### config.mk
export PLATFORM = asap7
export DESIGN_NAME = tile_scheduler_flat
export DESIGN_NICKNAME = d
export VERILOG_FILES = /design/src/rtl/tile_scheduler_if.sv /design/src/rtl/tile_scheduler.sv /design/src/flat_wrapper.sv
export SDC_FILE = /design/constraint.sdc
export NUM_CORES = 1
export LEC_CHECK = 0
export ABC_AREA = 1
export BUFFER_PORTS_ARGS = -buffer_cell BUFx2_ASAP7_75t_R
export CAP_MARGIN = 20
export CORE_ASPECT_RATIO = 1.4
export CORE_MARGIN = 1.2
export CORE_UTILIZATION = 35
export CORNER = WC
export DETAILED_ROUTE_END_ITERATION = 7
export GPL_TIMING_DRIVEN = 0
export PLACE_DENSITY = 0.59
export RECOVER_POWER = 50
export SLEW_MARGIN = 0
export SYNTH_ARGS = -nofsm -noshare
export SYNTH_HDL_FRONTEND = slang
export SYNTH_SLANG_ARGS = --single-unit
### constraint.sdc
# times in ps, capacitances in fF
create_clock -name clk -period 400 [get_ports clk]
set_clock_uncertainty 20 [all_clocks]
set_input_delay 0 -clock clk [delete_from_list [all_inputs] [get_ports clk]]
set_output_delay 0 -clock clk [all_outputs]
set_load 2 [all_outputs]
### src/rtl/tile_scheduler_if.sv
// Handshake bundle between the tile scheduler and its host, input and drain controllers.
// Index widths are derived here from the tile geometry, so both ends agree on them.
interface tile_scheduler_if #(
    parameter int ADDR_WIDTH   = 23,
    parameter int MAC_SIZE     = 32,
    parameter int BIG_MAC_SIZE = 512
);
    localparam int DIVIDE = BIG_MAC_SIZE / MAC_SIZE;
    localparam int IDX_W  = (DIVIDE > 1) ? $clog2(DIVIDE) : 1;

    logic                  start;
    logic                  abort;
    logic                  tile_done;
    logic                  drain_ready;
    logic                  comp_enb;
    logic [ADDR_WIDTH-1:0] base_addr_A;
    logic [ADDR_WIDTH-1:0] base_addr_B;
    logic [IDX_W-1:0]      row_idx;
    logic [IDX_W-1:0]      col_idx;
    logic [2*IDX_W:0]      tile_count;
    logic                  drain_req;
    logic                  busy;
    logic                  done;
    logic                  err;

    modport master (
        input  start, abort, tile_done, drain_ready,
        output comp_enb, base_addr_A, base_addr_B, row_idx, col_idx,
               tile_count, drain_req, busy, done, err
    );

    modport slave (
        output start, abort, tile_done, drain_ready,
        input  comp_enb, base_addr_A, base_addr_B, row_idx, col_idx,
               tile_count, drain_req, busy, done, err
    );
endinterface

### src/rtl/tile_scheduler.sv
// Walks a DIVIDE x DIVIDE grid of MAC tiles: arm, run, drain per tile, then signal done.
// Optional RUN watchdog is enabled by defining TILE_SCHED_TIMEOUT_EN.
//
// state  | meaning
// IDLE   | waiting for start, input controller held (comp_enb=1)
// ARM    | comp_enb held high for ARM_CYCLES cycles
// RUN    | comp_enb low, waiting for tile_done
// DRAIN  | drain_req high until drain_ready, then advance indices
// FINISH | one-cycle done pulse, back to IDLE
module tile_scheduler #(
    parameter int ADDR_WIDTH     = 23,
    parameter int MAC_SIZE       = 32,
    parameter int BIG_MAC_SIZE   = 512,
    parameter int B_ADDR_HEAD    = 15,
    parameter int ARM_CYCLES     = 2,
    parameter int TIMEOUT_CYCLES = 65536
) (
    input  logic              clk,
    input  logic              rst,
    tile_scheduler_if.master  bus
);
    localparam int DIVIDE     = BIG_MAC_SIZE / MAC_SIZE;
    localparam int IDX_W      = (DIVIDE > 1) ? $clog2(DIVIDE) : 1;
    localparam int CNT_W      = 2 * IDX_W + 1;
    localparam int HEAD_SHIFT = B_ADDR_HEAD - IDX_W;
    localparam int ARM_W      = (ARM_CYCLES > 1) ? $clog2(ARM_CYCLES) : 1;
    localparam logic [ARM_W-1:0] ARM_LOAD = ARM_W'(ARM_CYCLES - 1);
    localparam logic [IDX_W-1:0] IDX_LAST = IDX_W'(DIVIDE - 1);

    typedef enum logic [2:0] {
        S_IDLE,
        S_ARM,
        S_RUN,
        S_DRAIN,
        S_FINISH
    } state_t;

    state_t           state, state_nxt;
    logic [ARM_W-1:0] arm_cnt, arm_nxt;
    logic [IDX_W-1:0] row, row_nxt, col, col_nxt;
    logic [CNT_W-1:0] tile_count, cnt_nxt;
    logic             err, err_nxt;
    logic             comp_enb_c, drain_req_c, done_c;
    logic             force_idle;
`ifdef TILE_SCHED_TIMEOUT_EN
    logic [16:0]      wdog;
    logic             timeout;
`endif

    always_ff @(posedge clk or posedge rst) begin
        if (rst) begin
            state      <= S_IDLE;
            arm_cnt    <= '0;
            row        <= '0;
            col        <= '0;
            tile_count <= '0;
            err        <= 1'b0;
        end else begin
            state      <= state_nxt;
            arm_cnt    <= arm_nxt;
            row        <= row_nxt;
            col        <= col_nxt;
            tile_count <= cnt_nxt;
            err        <= err_nxt;
        end
    end

`ifdef TILE_SCHED_TIMEOUT_EN
    // Counts cycles spent in RUN; zero on every RUN entry.
    always_ff @(posedge clk or posedge rst) begin
        if (rst)                wdog <= '0;
        else if (state == S_RUN) wdog <= wdog + 17'd1;
        else                    wdog <= '0;
    end

    assign timeout = (state == S_RUN) && !bus.tile_done &&
                     (wdog == 17'(TIMEOUT_CYCLES - 1));
`endif

    always_comb begin
        state_nxt   = state;
        arm_nxt     = arm_cnt;
        row_nxt     = row;
        col_nxt     = col;
        cnt_nxt     = tile_count;
        err_nxt     = err;
        comp_enb_c  = 1'b1;
        drain_req_c = 1'b0;
        done_c      = 1'b0;

        case (state)
            S_IDLE: begin
                if (bus.start && !bus.abort) begin
                    state_nxt = S_ARM;
                    arm_nxt   = ARM_LOAD;
                    row_nxt   = '0;
                    col_nxt   = '0;
                    cnt_nxt   = '0;
                    err_nxt   = 1'b0;
                end
            end
            S_ARM: begin
                if (arm_cnt == '0) state_nxt = S_RUN;
                else               arm_nxt   = arm_cnt - 1'b1;
            end
            S_RUN: begin
                comp_enb_c = 1'b0;
                if (bus.tile_done) state_nxt = S_DRAIN;
            end
            S_DRAIN: begin
                drain_req_c = 1'b1;
                if (bus.drain_ready) begin
                    cnt_nxt = tile_count + CNT_W'(1);
                    if (col == IDX_LAST) begin
                        col_nxt = '0;
                        row_nxt = (row == IDX_LAST) ? '0 : row + 1'b1;
                    end else begin
                        col_nxt = col + 1'b1;
                    end
                    if (row == IDX_LAST && col == IDX_LAST) begin
                        state_nxt = S_FINISH;
                    end else begin
                        state_nxt = S_ARM;
                        arm_nxt   = ARM_LOAD;
                    end
                end
            end
            S_FINISH: begin
                done_c    = 1'b1;
                row_nxt   = '0;
                col_nxt   = '0;
                state_nxt = S_IDLE;
            end
            default: state_nxt = S_IDLE;
        endcase

        if (bus.tile_done && state != S_RUN) err_nxt = 1'b1;

        force_idle = bus.abort && (state != S_IDLE);
`ifdef TILE_SCHED_TIMEOUT_EN
        if (timeout) err_nxt = 1'b1;
        force_idle = force_idle || timeout;
`endif
        // Abort wins over any same-cycle progress; indices keep their last values.
        if (force_idle) begin
            state_nxt = S_IDLE;
            arm_nxt   = arm_cnt;
            row_nxt   = row;
            col_nxt   = col;
            cnt_nxt   = tile_count;
        end
    end

    assign bus.comp_enb    = comp_enb_c;
    assign bus.drain_req   = drain_req_c;
    assign bus.done        = done_c;
    assign bus.busy        = (state != S_IDLE);
    assign bus.err         = err;
    assign bus.row_idx     = row;
    assign bus.col_idx     = col;
    assign bus.tile_count  = tile_count;
    assign bus.base_addr_A = ADDR_WIDTH'(row) << HEAD_SHIFT;
    assign bus.base_addr_B = (ADDR_WIDTH'(col) << HEAD_SHIFT) + (ADDR_WIDTH'(1) << B_ADDR_HEAD);
endmodule

### src/flat_wrapper.sv
// flat-port wrapper written by rule: the top's interface ports become plain ports
module tile_scheduler_flat 
#(
    parameter int ADDR_WIDTH     = 23,
    parameter int MAC_SIZE       = 32,
    parameter int BIG_MAC_SIZE   = 512,
    parameter int B_ADDR_HEAD    = 15,
    parameter int ARM_CYCLES     = 2,
    parameter int TIMEOUT_CYCLES = 65536
)
  (clk, rst, bus_start, bus_abort, bus_tile_done, bus_drain_ready, bus_comp_enb, bus_base_addr_A, bus_base_addr_B, bus_row_idx, bus_col_idx, bus_tile_count, bus_drain_req, bus_busy, bus_done, bus_err);
  tile_scheduler_if #(.ADDR_WIDTH(ADDR_WIDTH), .MAC_SIZE(MAC_SIZE), .BIG_MAC_SIZE(BIG_MAC_SIZE)) bus_i ();
  input  logic clk;
  input  logic rst;
  input wire logic [$bits(bus_i.start)-1:0] bus_start;
  input wire logic [$bits(bus_i.abort)-1:0] bus_abort;
  input wire logic [$bits(bus_i.tile_done)-1:0] bus_tile_done;
  input wire logic [$bits(bus_i.drain_ready)-1:0] bus_drain_ready;
  output wire logic [$bits(bus_i.comp_enb)-1:0] bus_comp_enb;
  output wire logic [$bits(bus_i.base_addr_A)-1:0] bus_base_addr_A;
  output wire logic [$bits(bus_i.base_addr_B)-1:0] bus_base_addr_B;
  output wire logic [$bits(bus_i.row_idx)-1:0] bus_row_idx;
  output wire logic [$bits(bus_i.col_idx)-1:0] bus_col_idx;
  output wire logic [$bits(bus_i.tile_count)-1:0] bus_tile_count;
  output wire logic [$bits(bus_i.drain_req)-1:0] bus_drain_req;
  output wire logic [$bits(bus_i.busy)-1:0] bus_busy;
  output wire logic [$bits(bus_i.done)-1:0] bus_done;
  output wire logic [$bits(bus_i.err)-1:0] bus_err;
  assign bus_i.start = bus_start;
  assign bus_i.abort = bus_abort;
  assign bus_i.tile_done = bus_tile_done;
  assign bus_i.drain_ready = bus_drain_ready;
  assign bus_comp_enb = bus_i.comp_enb;
  assign bus_base_addr_A = bus_i.base_addr_A;
  assign bus_base_addr_B = bus_i.base_addr_B;
  assign bus_row_idx = bus_i.row_idx;
  assign bus_col_idx = bus_i.col_idx;
  assign bus_tile_count = bus_i.tile_count;
  assign bus_drain_req = bus_i.drain_req;
  assign bus_busy = bus_i.busy;
  assign bus_done = bus_i.done;
  assign bus_err = bus_i.err;
  tile_scheduler #(.ADDR_WIDTH(ADDR_WIDTH), .MAC_SIZE(MAC_SIZE), .BIG_MAC_SIZE(BIG_MAC_SIZE), .B_ADDR_HEAD(B_ADDR_HEAD), .ARM_CYCLES(ARM_CYCLES), .TIMEOUT_CYCLES(TIMEOUT_CYCLES)) u_core (.clk(clk), .rst(rst), .bus(bus_i));
endmodule
==> Implementation_results.wiki, run 1 <==
{| class="wikitable"
! Metric !! Value
|-
| Placed standard-cell area || 36.01 sq um
|-
| Overall die width || 10.06 um
|-
| Fraction of the cycle the final worst path needs || 0.9965
|-
| Setup Viol. Count Final || 0
|-
| Synthesis-to-layout area growth || 43.10%
|-
| CP Data Arrival Time || 429 ps
|-
| Clk buf depth || 2
|-
| Worst supply voltage drop on vdd || 0.002249 V
|-
| Total track usage || 0.05661
|-
| PnR worst setup slack || 1.395 ps
|-
| WP data required || 431 ps
|-
| Synthesis warning total || 1
|-
| Vias per inst || 4.952
|-
| Worst slack at placement || -52.55 ps
|-
| Die Span Y || 13.12 um
|-
| Post-Layout Cell Count || 460
|-
| GR Overflow Total || 0
|-
| Total half-perimeter wirelength after legalization and detailed placement || 459.2 um
|-
| Clock-pin transition on the worst setup and hold timing paths || 58 ps
|-
| Fin area || 41.14 sq um
|-
| Number of max-slew violations in the final report || 0
|-
| CORE AREA || 80.18 sq um
|-
| Antenna Cells || 0
|-
| Vias in the first global route || 2222
|-
| Placement row count || 39
|-
| Antenna viol nets, final || 0
|-
| Worst Setup End Kind || flip-flop
|-
| Total length of routed M3 wires || 297 um
|-
| Layout cell share with drive strength beyond 1 || 0.4555
|-
| Area of the die || 132.0 sq um
|-
| PwrDens || 8455 mW/mm^2
|-
| Total Routed Length || 607 um
|-
| Switching power summed over all nets || 0.1635 mW
|-
| NumNets Final || 389
|-
| Critical path launch point type || flip-flop
|-
| Fin crit period || 398.6 ps
|-
| Top_reg_cell synth || DFFASRHQNx1_ASAP7_75t_R
|-
| Mapped Avg Cell Area || 0.1193 sq um
|-
| DRT iter0 DRCs || 33
|-
| Cell-internal power || 0.1839 mW
|-
| Syn Inst Count || 241
|-
| R2R Setup Slk || 1 ps
|-
| Synth Cell Area || 28.75 sq um
|-
| Largest net degree at the start of global routing || 23
|-
| Post-route DRC || 0
|-
| Number of detailed-route iterations in the first pass || 2
|-
| Number of flip-flops and latches in the synthesized netlist || 22
|-
| CTS H-tree depth || 1
|-
| Clock root buffer || BUFx2_ASAP7_75t_R
|-
| Fillers || 457
|-
| Worst slew margin relative to its limit || 0.6109
|-
| Final routed wire length divided by cell count || 1.320 um
|-
| Highest achievable clock rate || 2509 MHz
|-
| Number of vias after detailed routing || 2278
|-
| Most frequent standard cell in the layout excluding fill and tap cells || BUFx2_ASAP7_75t_R
|-
| TritonCTS clock tree || built
|-
| RSZ-0062 raised after global routing || yes
|-
| Number of placed cells counting well taps || 411
|-
| Critical path class || reg -> reg
|-
| Most frequent cells in the layout || 115 x BUFx2_ASAP7_75t_R, 37 x TIELOx1_ASAP7_75t_R, 24 x INVx1_ASAP7_75t_R, 24 x OAI21x1_ASAP7_75t_R, 23 x TIEHIx1_ASAP7_75t_R
|-
| Static leakage || 518.3 nW
|-
| Routability-driven placement congestion ratio || 0.5346
|-
| Crit Path Max Fanout || 5
|-
| Overall power || 0.3479 mW
|-
| M4 Wirelength || 65 um
|-
| Transition time of the tightest slew-check pin || 124.5 ps
|-
| Synth unique cells || 30
|-
| Initial core utilization || 0.3586
|-
| First-pass GRT wire length || 1000 um
|-
| Final hold viol count || 0
|-
| Async SR Flop Fraction || 1.000
|-
| Reg power frac || 0.178
|-
| I/O pins || 74
|-
| Hold crit path type || in -> reg
|-
| Count of port buffers added during placement || 34
|-
| Clock insertion delay at the later pin of the skew report || 75 ps
|-
| Number of clock sinks seen by CTS || 22
|-
| CTS Buf Count || 3
|-
| Switching fraction of total power || 0.4699
|-
| Result of the run || finished clean
|-
| Power share of the clock group || 0.084
|-
| Sequential share of the synthesized area || 0.2901
|-
| Fraction of power consumed by combinational cells || 0.738
|-
| M2 Routed Length || 221 um
|-
| Max Cap Violations || 0
|}
==> metrics by stage <==
step	hold slack, ps	setup TNS, ps	util
2_1_floorplan	-8.334	-144.0	-
3_3_place_gp	24.22	-481.4	0.4492
3_5_place_dp	24.04	-552.0	0.4492
4_1_cts	1.628	-7.293	0.4935
5_1_grt	4.456	-180.4	0.5132
6_report	2.029	0	0.5132
==> worst paths after layout <==
path                                                  start                                   end  depth (start not counted)
worst max-delay path            u_core.state[0]$_DFFE_PP0P_     u_core.bus.col_idx[1]$_DFFE_PP0P_                          8
worst min-delay path                          bus_tile_done           u_core.state[2]$_DFFE_PP0P_                          6
worst max register to register  u_core.state[0]$_DFFE_PP0P_     u_core.bus.col_idx[1]$_DFFE_PP0P_                          8
worst min register to register   u_core.arm_cnt$_DFFE_PP0P_            u_core.arm_cnt$_DFFE_PP0P_                          1
max in group asynchronous                               rst            u_core.bus.err$_DFFE_PP0P_                          7
min in group asynchronous                               rst  u_core.bus.tile_count[5]$_DFFE_PP0P_                          6
==> registers in the layout (all words and copies together) (netlist names) <==
name                   cells
u_core.arm_cnt             1
u_core.bus.tile_count      9
u_core.bus.row_idx         4
u_core.bus.col_idx         4
u_core.bus.err             1
u_core.state               3
==> layout make-up <==
| class | instances | area, sq um | share of cell area |
|---|---|---|---|
| tie | 60 | 2.624 | 0.06378 |
| inverter | 33 | 1.677 | 0.04075 |
| timing repair buffer | 79 | 6.357 | 0.1545 |
| tap | 78 | 2.274 | 0.05528 |
| sequential | 22 | 8.340 | 0.2027 |
| buffer | 53 | 4.549 | 0.1106 |
| clock buffer | 4 | 0.3937 | 0.009568 |
| multi-input combinational | 131 | 14.93 | 0.3629 |
==> repair_timing <==
action / 4_1_cts / 5_1_grt
pin swaps: 6 / 11
setup buffers: 23 / 8
hold endpoints to repair: 27 / 22
hold buffers: 8 / 3
cloned: 1 / 1
setup endpoints to repair: 19 / 22
gates resized for setup: 17 / 13
==> power groups by stage <==
stage	Combinational (mW)	Sequential (mW)	Clock, mW
3_3_place_gp	0.194	0.0640	0
3_5_place_dp	0.195	0.0642	0
6_report	0.257	0.0620	0.0292
4_1_cts	0.235	0.0621	0.0294
2_1_floorplan	0.164	0.0630	0
5_1_grt	0.269	0.0630	0.0311
==> cell families (layout without fill, tap and decap cells) <==
family	Yosys count	in the layout	share of synthesized area
and+or+nand+nor	76	76	0.2784
other	2	60	0.003043
buffers and inverters	86	169	0.2115
xor gates and xnor gates	5	5	0.02789
DFF	22	22	0.2901
AOI/OAI and AO/OA	50	50	0.1891
==> critical path, cell delays in order (launching register included) <==
cell	delay, ps
DFFASRHQNx1_ASAP7_75t_R	104
BUFx12_ASAP7_75t_R	48
NAND2x2_ASAP7_75t_R	21
NOR2x2_ASAP7_75t_R	22
AOI21x1_ASAP7_75t_R	34
NAND3x1_ASAP7_75t_R	36
BUFx3_ASAP7_75t_R	45
BUFx6f_ASAP7_75t_R	28
OAI21x1_ASAP7_75t_R	16
==> cells in the mapped netlist, types with 2 or more instances <==
master	n	area, sq um
OAI21x1_ASAP7_75t_R	24	2.799
BUFx2_ASAP7_75t_R	46	3.353
NOR2x1_ASAP7_75t_R	19	1.662
OA21x2_ASAP7_75t_R	4	0.4082
NOR2x2_ASAP7_75t_R	3	0.4374
NAND2x1_ASAP7_75t_R	24	2.100
INVx1_ASAP7_75t_R	26	1.137
NOR3x1_ASAP7_75t_R	3	0.4811
OR3x1_ASAP7_75t_R	3	0.2624
XOR2x2_ASAP7_75t_R	3	0.4811
AND3x1_ASAP7_75t_R	7	0.6124
DFFASRHQNx1_ASAP7_75t_R	22	8.340
AOI21x1_ASAP7_75t_R	9	1.050
AO21x1_ASAP7_75t_R	12	1.050
NAND2x2_ASAP7_75t_R	6	0.8748
BUFx12f_ASAP7_75t_R	2	0.5249
NAND3x1_ASAP7_75t_R	8	1.283
XNOR2x2_ASAP7_75t_R	2	0.3208
BUFx3_ASAP7_75t_R	2	0.1750
INVx2_ASAP7_75t_R	5	0.2916
BUFx6f_ASAP7_75t_R	2	0.2916
==> routing by layer <==
metal / vias up / global-route usage / share of wire
M7: - / 0 / 0
M4: 36 / 0.02704 / 0.11
M3: 111 / 0.1165 / 0.49
M6: 0 / 0 / 0
M5: 0 / 0.01828 / 0.038
M1: 930 / - / -
M2: 1201 / 0.1141 / 0.36
No activity file was read; power rests on OpenSTA's default activity.
==> run 2: changes to the inputs <==
--- a/config.mk
+++ b/config.mk
@@ -8,13 +8,15 @@
 export ABC_AREA = 1
 export BUFFER_PORTS_ARGS = -buffer_cell BUFx2_ASAP7_75t_R
 export CAP_MARGIN = 20
+export CELL_PAD_IN_SITES_DETAIL_PLACEMENT = 0
+export CELL_PAD_IN_SITES_GLOBAL_PLACEMENT = 1
 export CORE_ASPECT_RATIO = 1.4
 export CORE_MARGIN = 1.2
 export CORE_UTILIZATION = 35
 export CORNER = WC
 export DETAILED_ROUTE_END_ITERATION = 7
 export GPL_TIMING_DRIVEN = 0
-export PLACE_DENSITY = 0.59
+export PLACE_DENSITY = 0.74
 export RECOVER_POWER = 50
 export SLEW_MARGIN = 0
 export SYNTH_ARGS = -nofsm -noshare
==> Implementation_results.wiki, run 2 (synthesis gave the netlist of run 1 again) <==
{| class="wikitable"
! Metric !! Value
|-
| Most flop-heavy register || u_core.bus.tile_count
|-
| Fin area || 40.58 sq um (-1.4%)
|-
| CTS Buf Count || 3 (unchanged)
|-
| Worst supply voltage drop on vdd || 0.002279 V (+1.3%)
|-
| Setup Viol. Count Final || 7 (+7)
|-
| Total track usage || 0.05617 (-0.0004384)
|-
| Total Routed Length || 602 um (-0.82%)
|-
| Most frequent standard cell in the layout excluding fill and tap cells || BUFx2_ASAP7_75t_R
|-
| Clk buf depth || 2 (unchanged)
|-
| CP Data Arrival Time || 434 ps (+5 ps)
|-
| DRT iter0 DRCs || 35 (+6.1%)
|-
| Number of max-slew violations in the final report || 0 (unchanged)
|-
| Clock-pin transition on the worst setup and hold timing paths || 70 ps (+12 ps)
|-
| Count of port buffers added during placement || 34 (unchanged)
|-
| Number of placed cells counting well taps || 411 (unchanged)
|-
| Number of clock sinks seen by CTS || 22 (unchanged)
|-
| Critical path class || reg -> reg
|-
| Static leakage || 508.9 nW (-1.8%)
|-
| Layout cell share with drive strength beyond 1 || 0.4450 (-0.01047)
|-
| Transition time of the tightest slew-check pin || 90.95 ps (-33.56 ps)
|-
| FF/Latch Area || 8.340 sq um (unchanged)
|-
| Worst slew margin relative to its limit || 0.7158 (+0.1049)
|-
| Vias in the first global route || 2143 (-3.6%)
|-
| Layout Utilization || 0.5061 (-0.007092)
|-
| CTS H-tree depth || 1 (unchanged)
|-
| Post-route DRC || 0 (unchanged)
|-
| Max Cap Violations || 0 (unchanged)
|-
| Crit Path Max Fanout || 4 (-1)
|-
| Hold crit path type || in -> reg
|-
| Number of vias after detailed routing || 2254 (-1.1%)
|-
| Initial core utilization || 0.3586 (unchanged)
|-
| Antenna viol nets, final || 0 (unchanged)
|-
| Overall die width || 10.06 um (unchanged)
|-
| CORE AREA || 80.18 sq um (unchanged)
|-
| Number of flip-flops in the largest register || 9 (unchanged)
|-
| Area of the multi-input gates || 14.74 sq um (-1.3%)
|-
| Overall power || 0.3317 mW (-4.6%)
|-
| Clock insertion delay at the later pin of the skew report || 76 ps (about the same)
|-
| PnR worst setup slack || -7.345 ps (-8.740 ps)
|-
| Total half-perimeter wirelength after legalization and detailed placement || 479.2 um (+4.4%)
|-
| Worst slack at placement || -53.85 ps (-1.303 ps)
|-
| I/O pins || 74 (unchanged)
|-
| NumNets Final || 389 (unchanged)
|-
| Worst Setup End Kind || flip-flop
|-
| Placed standard-cell area || 36.01 sq um (unchanged)
|-
| Area of the die || 132.0 sq um (unchanged)
|-
| Largest net degree at the start of global routing || 23 (unchanged)
|-
| First-pass GRT wire length || 972 um (-2.8%)
|-
| Final routed wire length divided by cell count || 1.309 um (-0.82%)
|-
| WP data required || 427 ps (-4 ps)
|-
| PwrDens || 8176 mW/mm^2 (-3.3%)
|-
| GR Overflow Total || 0 (unchanged)
|-
| RSZ-0062 raised after global routing || yes
|-
| Most frequent cells in the layout || 120 x BUFx2_ASAP7_75t_R, 37 x TIELOx1_ASAP7_75t_R, 26 x INVx1_ASAP7_75t_R
|-
| Vias per inst || 4.900 (-1.1%)
|-
| Routability-driven placement congestion ratio || 0.5444 (+1.8%)
|-
| Die Span Y || 13.12 um (unchanged)
|-
| Number of detailed-route iterations in the first pass || 3 (+1)
|-
| Synthesis-to-layout area growth || 41.12%
|-
| Highest achievable clock rate || 2455 MHz (-2.1%)
|-
| Fin crit period || 407.3 ps (+8.740 ps)
|-
| Clock root buffer || BUFx2_ASAP7_75t_R
|-
| Fraction of the cycle the final worst path needs || 1.018 (+0.02185)
|-
| Critical path launch point type || flip-flop
|-
| Result of the run || finished, violations left
|-
| Post-Layout Cell Count || 460 (unchanged)
|-
| Antenna Cells || 0 (unchanged)
|-
| TritonCTS clock tree || built
|-
| Final hold viol count || 0 (unchanged)
|-
| Violated checks || negative setup slack
|-
| Placement row count || 39 (unchanged)
|-
| Fillers || 481 (+5.3%)
|}
## run 2: cell types whose count changed in the layout (fill, tap and decap cells not counted)
cell,change
BUFx12f_ASAP7_75t_R,-1
BUFx3_ASAP7_75t_R,-4
BUFx2_ASAP7_75t_R,+5
NOR2x1_ASAP7_75t_R,+1
INVx1_ASAP7_75t_R,+2
NAND3x2_ASAP7_75t_R,-1
NOR2x2_ASAP7_75t_R,-1
BUFx8_ASAP7_75t_R,-1
NAND3x1_ASAP7_75t_R,+1
INVx3_ASAP7_75t_R,+1
INVx2_ASAP7_75t_R,-2
## run 2: per-stage QoR
step / setup TNS, ps / hold WS, ps
6_report: -28.20 / 4.482
5_1_grt: -260.8 / 6.828
4_1_cts: -81.97 / 3.925
3_5_place_dp: -546.8 / 25.61
3_3_place_gp: -493.8 / 25.05
2_1_floorplan: -144.0 / -8.334
## run 2: repair_timing
action,in CTS,in global routing
pin swaps,9,6
resized for setup,18,3
setup buffers,19,11
endpoints found under the setup margin,19,22
hold buffers,9,3
hold endpoints to repair,27,12
gates cloned,1,0
## run 2: cell type report
cell class	count	share of cell area
inverters	33	0.04060
clock buffers	3	0.005390
multi-input cells	131	0.3633
clock inverters	1	0.001797
tie cells	60	0.06468
plain buffers	53	0.1121
well taps	78	0.05605
flip-flops and latches	22	0.2055
repair buffers	79	0.1506
## run 2: worst paths after layout
check	slack [ps]	cells past startpoint	endpoint	start
worst max register to register	-7	8	u_core.state[0]$_DFFE_PP0P_	u_core.state[2]$_DFFE_PP0P_
worst min register to register	67	1	u_core.arm_cnt$_DFFE_PP0P_	u_core.arm_cnt$_DFFE_PP0P_
max in group asynchronous	177	8	u_core.bus.row_idx[1]$_DFFE_PP0P_	rst
worst max-delay path	-7	8	u_core.state[0]$_DFFE_PP0P_	u_core.state[2]$_DFFE_PP0P_
worst min-delay path	4	6	u_core.state[2]$_DFFE_PP0P_	bus_drain_ready
min in group asynchronous	16	6	u_core.bus.col_idx[2]$_DFFE_PP0P_	rst
## run 2: worst max-delay path: stages, from the launching register on
cell and delay (ps):
DFFASRHQNx1_ASAP7_75t_R 107, BUFx6f_ASAP7_75t_R 39, BUFx2_ASAP7_75t_R 32, NAND3x1_ASAP7_75t_R 34, NOR2x1_ASAP7_75t_R 38, BUFx2_ASAP7_75t_R 40, OAI21x1_ASAP7_75t_R 28, NAND3x1_ASAP7_75t_R 22
NAND2x1_ASAP7_75t_R 18
## run 2: power by group
group	switching, mW	total, mW	internal, mW
Clock	0.0172	0.0242	0.00698
Sequential	0.00972	0.0621	0.0523
Combinational	0.134	0.245	0.111
## run 2: layer usage
layer / track usage / vias up / routed length (um)
M7: 0 / - / 0
M6: 0 / 0 / 0
M5: 0.02132 / 0 / 31
M4: 0.02082 / 44 / 51
M3: 0.1283 / 105 / 324
M2: 0.1002 / 1174 / 196
M1: - / 931 / -
==> run 3: changes to the inputs <==
--- a/config.mk
+++ b/config.mk
@@ -5,18 +5,14 @@
 export SDC_FILE = /design/constraint.sdc
 export NUM_CORES = 1
 export LEC_CHECK = 0
-export ABC_AREA = 1
 export BUFFER_PORTS_ARGS = -buffer_cell BUFx2_ASAP7_75t_R
 export CAP_MARGIN = 20
-export CELL_PAD_IN_SITES_DETAIL_PLACEMENT = 0
-export CELL_PAD_IN_SITES_GLOBAL_PLACEMENT = 1
 export CORE_ASPECT_RATIO = 1.4
-export CORE_MARGIN = 1.2
 export CORE_UTILIZATION = 35
 export CORNER = WC
 export DETAILED_ROUTE_END_ITERATION = 7
 export GPL_TIMING_DRIVEN = 0
-export PLACE_DENSITY = 0.74
+export PLACE_DENSITY = 0.6
 export RECOVER_POWER = 50
 export SLEW_MARGIN = 0
 export SYNTH_ARGS = -nofsm -noshare
==> Implementation_results.wiki, run 3 <==
{| class="wikitable"
! Metric !! Value
|-
| Worst slew margin relative to its limit || 0.6538 (-0.06200)
|-
| Fraction of the cycle the final worst path needs || 0.9958 (-0.02252)
|-
| GR peak layer || M3
|-
| Sequential share of the synthesized area || 0.3359 (+0.04582)
|-
| TritonCTS clock tree || built
|-
| Number of detailed-route iterations in the first pass || 4 (+1)
|-
| Switching power summed over all nets || 0.09097 mW (-43%)
|-
| Most frequent cells in the layout || 109 x BUFx2_ASAP7_75t_R, 37 x TIELOx1_ASAP7_75t_R, 25 x INVx1_ASAP7_75t_R
|-
| Number of max-slew violations in the final report || 0 (unchanged)
|-
| Clock root buffer || BUFx2_ASAP7_75t_R
|-
| Mapped Avg Cell Area || 0.1205 sq um (+1.0%)
|-
| NumNets Final || 341 (-12%)
|-
| Final hold viol count || 0 (unchanged)
|-
| Async SR Flop Fraction || 1.000 (unchanged)
|-
| Start point of the critical path || u_core.state[1]$_DFFE_PP0P_
|-
| Antenna Cells || 0 (unchanged)
|-
| Clk buf depth || 2 (unchanged)
|-
| Largest net degree at the start of global routing || 23 (unchanged)
|-
| Fin crit period || 398.3 ps (-9.008 ps)
|-
| Critical path launch point type || flip-flop
|-
| Fin area || 35.24 sq um (-13%)
|-
| Startpoint of the worst hold path || bus_drain_ready
|-
| Top_reg_cell synth || DFFASRHQNx1_ASAP7_75t_R
|-
| Count of port buffers added during placement || 35 (+2.9%)
|-
| CP Data Arrival Time || 430 ps (-4 ps)
|-
| I/O pins || 74 (unchanged)
|-
| Synth Cell Area || 24.83 sq um (-14%)
|-
| Area of the die || 109.1 sq um (-17%)
|-
| Worst supply voltage drop on vdd || 0.001539 V (-33%)
|-
| Most flop-heavy register || u_core.bus.tile_count
|-
| Post-route DRC || 0 (unchanged)
|-
| Setup Viol. Count Final || 0 (-7)
|-
| Reg power frac || 0.262 (+0.075)
|-
| Layout cell share with drive strength beyond 1 || 0.4535 (+0.008427)
|-
| Synth unique cells || 36 (+20%)
|-
| Cell-internal power || 0.1188 mW (-30%)
|-
| Highest achievable clock rate || 2510 MHz (+2.3%)
|-
| Result of the run || finished clean
|-
| Most frequent standard cell in the layout excluding fill and tap cells || BUFx2_ASAP7_75t_R
|-
| DRT iter0 DRCs || 56 (+60%)
|-
| Dominant cell type by area after synthesis || DFFASRHQNx1_ASAP7_75t_R
|-
| GRT M3 Usage || 0.1373 (+0.009072)
|-
| Vias in the first global route || 2078 (-3.0%)
|-
| Synthesis warning total || 1 (unchanged)
|-
| Final setup TNS || 0 ps (+28.20 ps)
|-
| Worst Setup End Kind || flip-flop
|-
| Power share of the clock group || 0.100 (+0.027)
|-
| Max Cap Violations || 0 (unchanged)
|-
| Number of flip-flops in the largest register || 9 (unchanged)
|-
| Clock insertion delay at the later pin of the skew report || 70 ps (-6 ps)
|-
| Reg-to-reg critical path endpoint || u_core.bus.tile_count[6]$_DFFE_PP0P_
|-
| CORE AREA || 68.76 sq um (-14%)
|-
| CTS Buf Count || 3 (unchanged)
|-
| Initial core utilization || 0.3611 (+0.002501)
|-
| Fraction of power consumed by combinational cells || 0.637 (-0.103)
|-
| Number of vias after detailed routing || 2138 (-5.1%)
|-
| Overall power || 0.2102 mW (-37%)
|-
| Total Routed Length || 576 um (-4.3%)
|-
| Commonest cells in the netlist || 48 x BUFx2_ASAP7_75t_R, 27 x INVx1_ASAP7_75t_R, 22 x DFFASRHQNx1_ASAP7_75t_R, 14 x AO21x1_ASAP7_75t_R, 12 x OR3x1_ASAP7_75t_R
|-
| Placement row count || 36 (-7.7%)
|-
| Die Span Y || 11.97 um (-8.8%)
|-
| Clock-pin transition on the worst setup and hold timing paths || 56 ps (-14 ps)
|-
| Transition time of the tightest slew-check pin || 110.8 ps (+19.84 ps)
|-
| PwrDens || 5965 mW/mm^2 (-27%)
|-
| Number of flip-flops and latches in the synthesized netlist || 22 (unchanged)
|-
| Hold crit path type || in -> reg
|-
| Synthesis-to-layout area growth || 41.92%
|-
| RSZ-0062 raised after global routing || yes
|-
| Destination of the critical timing path || u_core.bus.tile_count[6]$_DFFE_PP0P_
|-
| Antenna viol nets, final || 0 (unchanged)
|-
| Cell depth of the worst flop-to-flop path || 6 (-2)
|-
| Number of clock sinks seen by CTS || 22 (unchanged)
|-
| Most used standard cell by instance count after synthesis || BUFx2_ASAP7_75t_R
|-
| Overall die width || 9.118 um (-9.4%)
|-
| Final routed wire length divided by cell count || 1.422 um (+8.7%)
|-
| Start of the worst register-to-register path || u_core.state[1]$_DFFE_PP0P_
|-
| Syn Inst Count || 206 (-15%)
|-
| Placed standard-cell area || 32.02 sq um (-11%)
|-
| Synth top area share || 0.3359 (+0.04582)
|-
| Total track usage || 0.06470 (+0.008530)
|-
| WP data required || 432 ps (+5 ps)
|-
| Global-route M4 utilization || 0.02513 (+0.004307)
|-
| Switching fraction of total power || 0.4328 (-0.05242)
|-
| Critical path class || reg -> reg
|-
| Hold Worst Slack || 10.50 ps (+6.017 ps)
|-
| Vias per inst || 5.279 (+7.7%)
|-
| Crit Path Max Fanout || 4 (unchanged)
|-
| R2R Setup Slk || 2 ps (+9 ps)
|-
| Global routing M2 resource utilization || 0.1276 (+0.02734)
|-
| GR Overflow Total || 0 (unchanged)
|-
| Total half-perimeter wirelength after legalization and detailed placement || 425.6 um (-11%)
|-
| Static leakage || 440.9 nW (-13%)
|-
| First-pass GRT wire length || 893 um (-8.1%)
|-
| Cells taking the most area after synthesis || DFFASRHQNx1_ASAP7_75t_R 34%, BUFx2_ASAP7_75t_R 14%, AO21x1_ASAP7_75t_R 4.9%, INVx1_ASAP7_75t_R 4.8%, OR3x1_ASAP7_75t_R 4.2%
|-
| Routability-driven placement congestion ratio || 0.5198 (-4.5%)
|-
| CTS H-tree depth || 1 (unchanged)
|}
==> run 3: power groups by stage <==
stage	registers [mW]	clock network [mW]	logic [mW]
final	0.0552	0.0211	0.134
after global routing	0.0559	0.0233	0.140
after CTS	0.0557	0.0218	0.125
after detailed placement	0.0609	0	0.105
after global placement	0.0606	0	0.104
after floorplan	0.0591	0	0.0834
==> run 3: cells by family (layout without fill, tap and decap cells) <==
kind of cell           Yosys count  count (layout)  share of synthesized area
DFF                             22              22                     0.3359
AOI/OAI and AO/OA               37              37                     0.1844
buffers and inverters           82             151                     0.2231
other                            2              60                   0.003523
and+or+nand+nor                 63              63                     0.2531
==> run 3: area by class of cell <==
| class | count | area, sq um |
|---|---|---|
| multi-input cells | 100 | 11.28 |
| well taps | 72 | 2.100 |
| clock buffers | 3 | 0.2187 |
| flip-flops and latches | 22 | 8.340 |
| plain buffers | 52 | 4.199 |
| fillers | 404 | 33.52 |
| tie cells | 60 | 2.624 |
| repair buffers | 67 | 5.132 |
| inverters | 29 | 1.341 |
==> run 3: repair_timing <==
item / in CTS / in global routing
resized for setup: 4 / 12
setup buffers: 16 / 3
pin swaps: 6 / 1
hold endpoints to repair: 28 / 22
hold buffers: 9 / 3
endpoints found under the setup margin: 14 / 10
==> run 3: through the flow <==
step / instances / setup slack [ps] / utilization
final: 405 / 1.662 / 0.5125
after floorplan: 264 / -16.40 / -
after detailed placement: 371 / -33.71 / 0.4656
after CTS: 398 / 0.3477 / 0.4958
after global routing: 405 / -6.285 / 0.5125
after global placement: 371 / -32.96 / 0.4656
==> run 3: how the worst min path moves through the flow <==
stage | end | slack (ps) | cells after the start
2_1_floorplan | u_core.bus.err$_DFFE_PP0P_ | -11 | 1
3_3_place_gp | u_core.bus.err$_DFFE_PP0P_ | 21 | 2
3_5_place_dp | u_core.bus.err$_DFFE_PP0P_ | 20 | 2
4_1_cts | u_core.state[0]$_DFFE_PP0P_ | 9 | 5
5_1_grt | u_core.state[0]$_DFFE_PP0P_ | 7 | 5
6_report | u_core.state[0]$_DFFE_PP0P_ | 10 | 5
==> run 3: critical path, cell delays in order, from the launching register on <==
cell and delay (ps):
DFFASRHQNx1_ASAP7_75t_R 118, BUFx3_ASAP7_75t_R 43, AND3x1_ASAP7_75t_R 39, AO31x2_ASAP7_75t_R 45, BUFx6f_ASAP7_75t_R 30, AND5x1_ASAP7_75t_R 58, AO21x1_ASAP7_75t_R 26
==> run 3: layer usage <==
layer / wire (um) / part of all wire / vias up
M5: 36 / 0.063 / 0
M4: 54 / 0.094 / 42
M1: - / - / 862
M2: 193 / 0.34 / 1117
M3: 291 / 0.51 / 117
M6: 0 / 0 / 0
M7: 0 / 0 / -
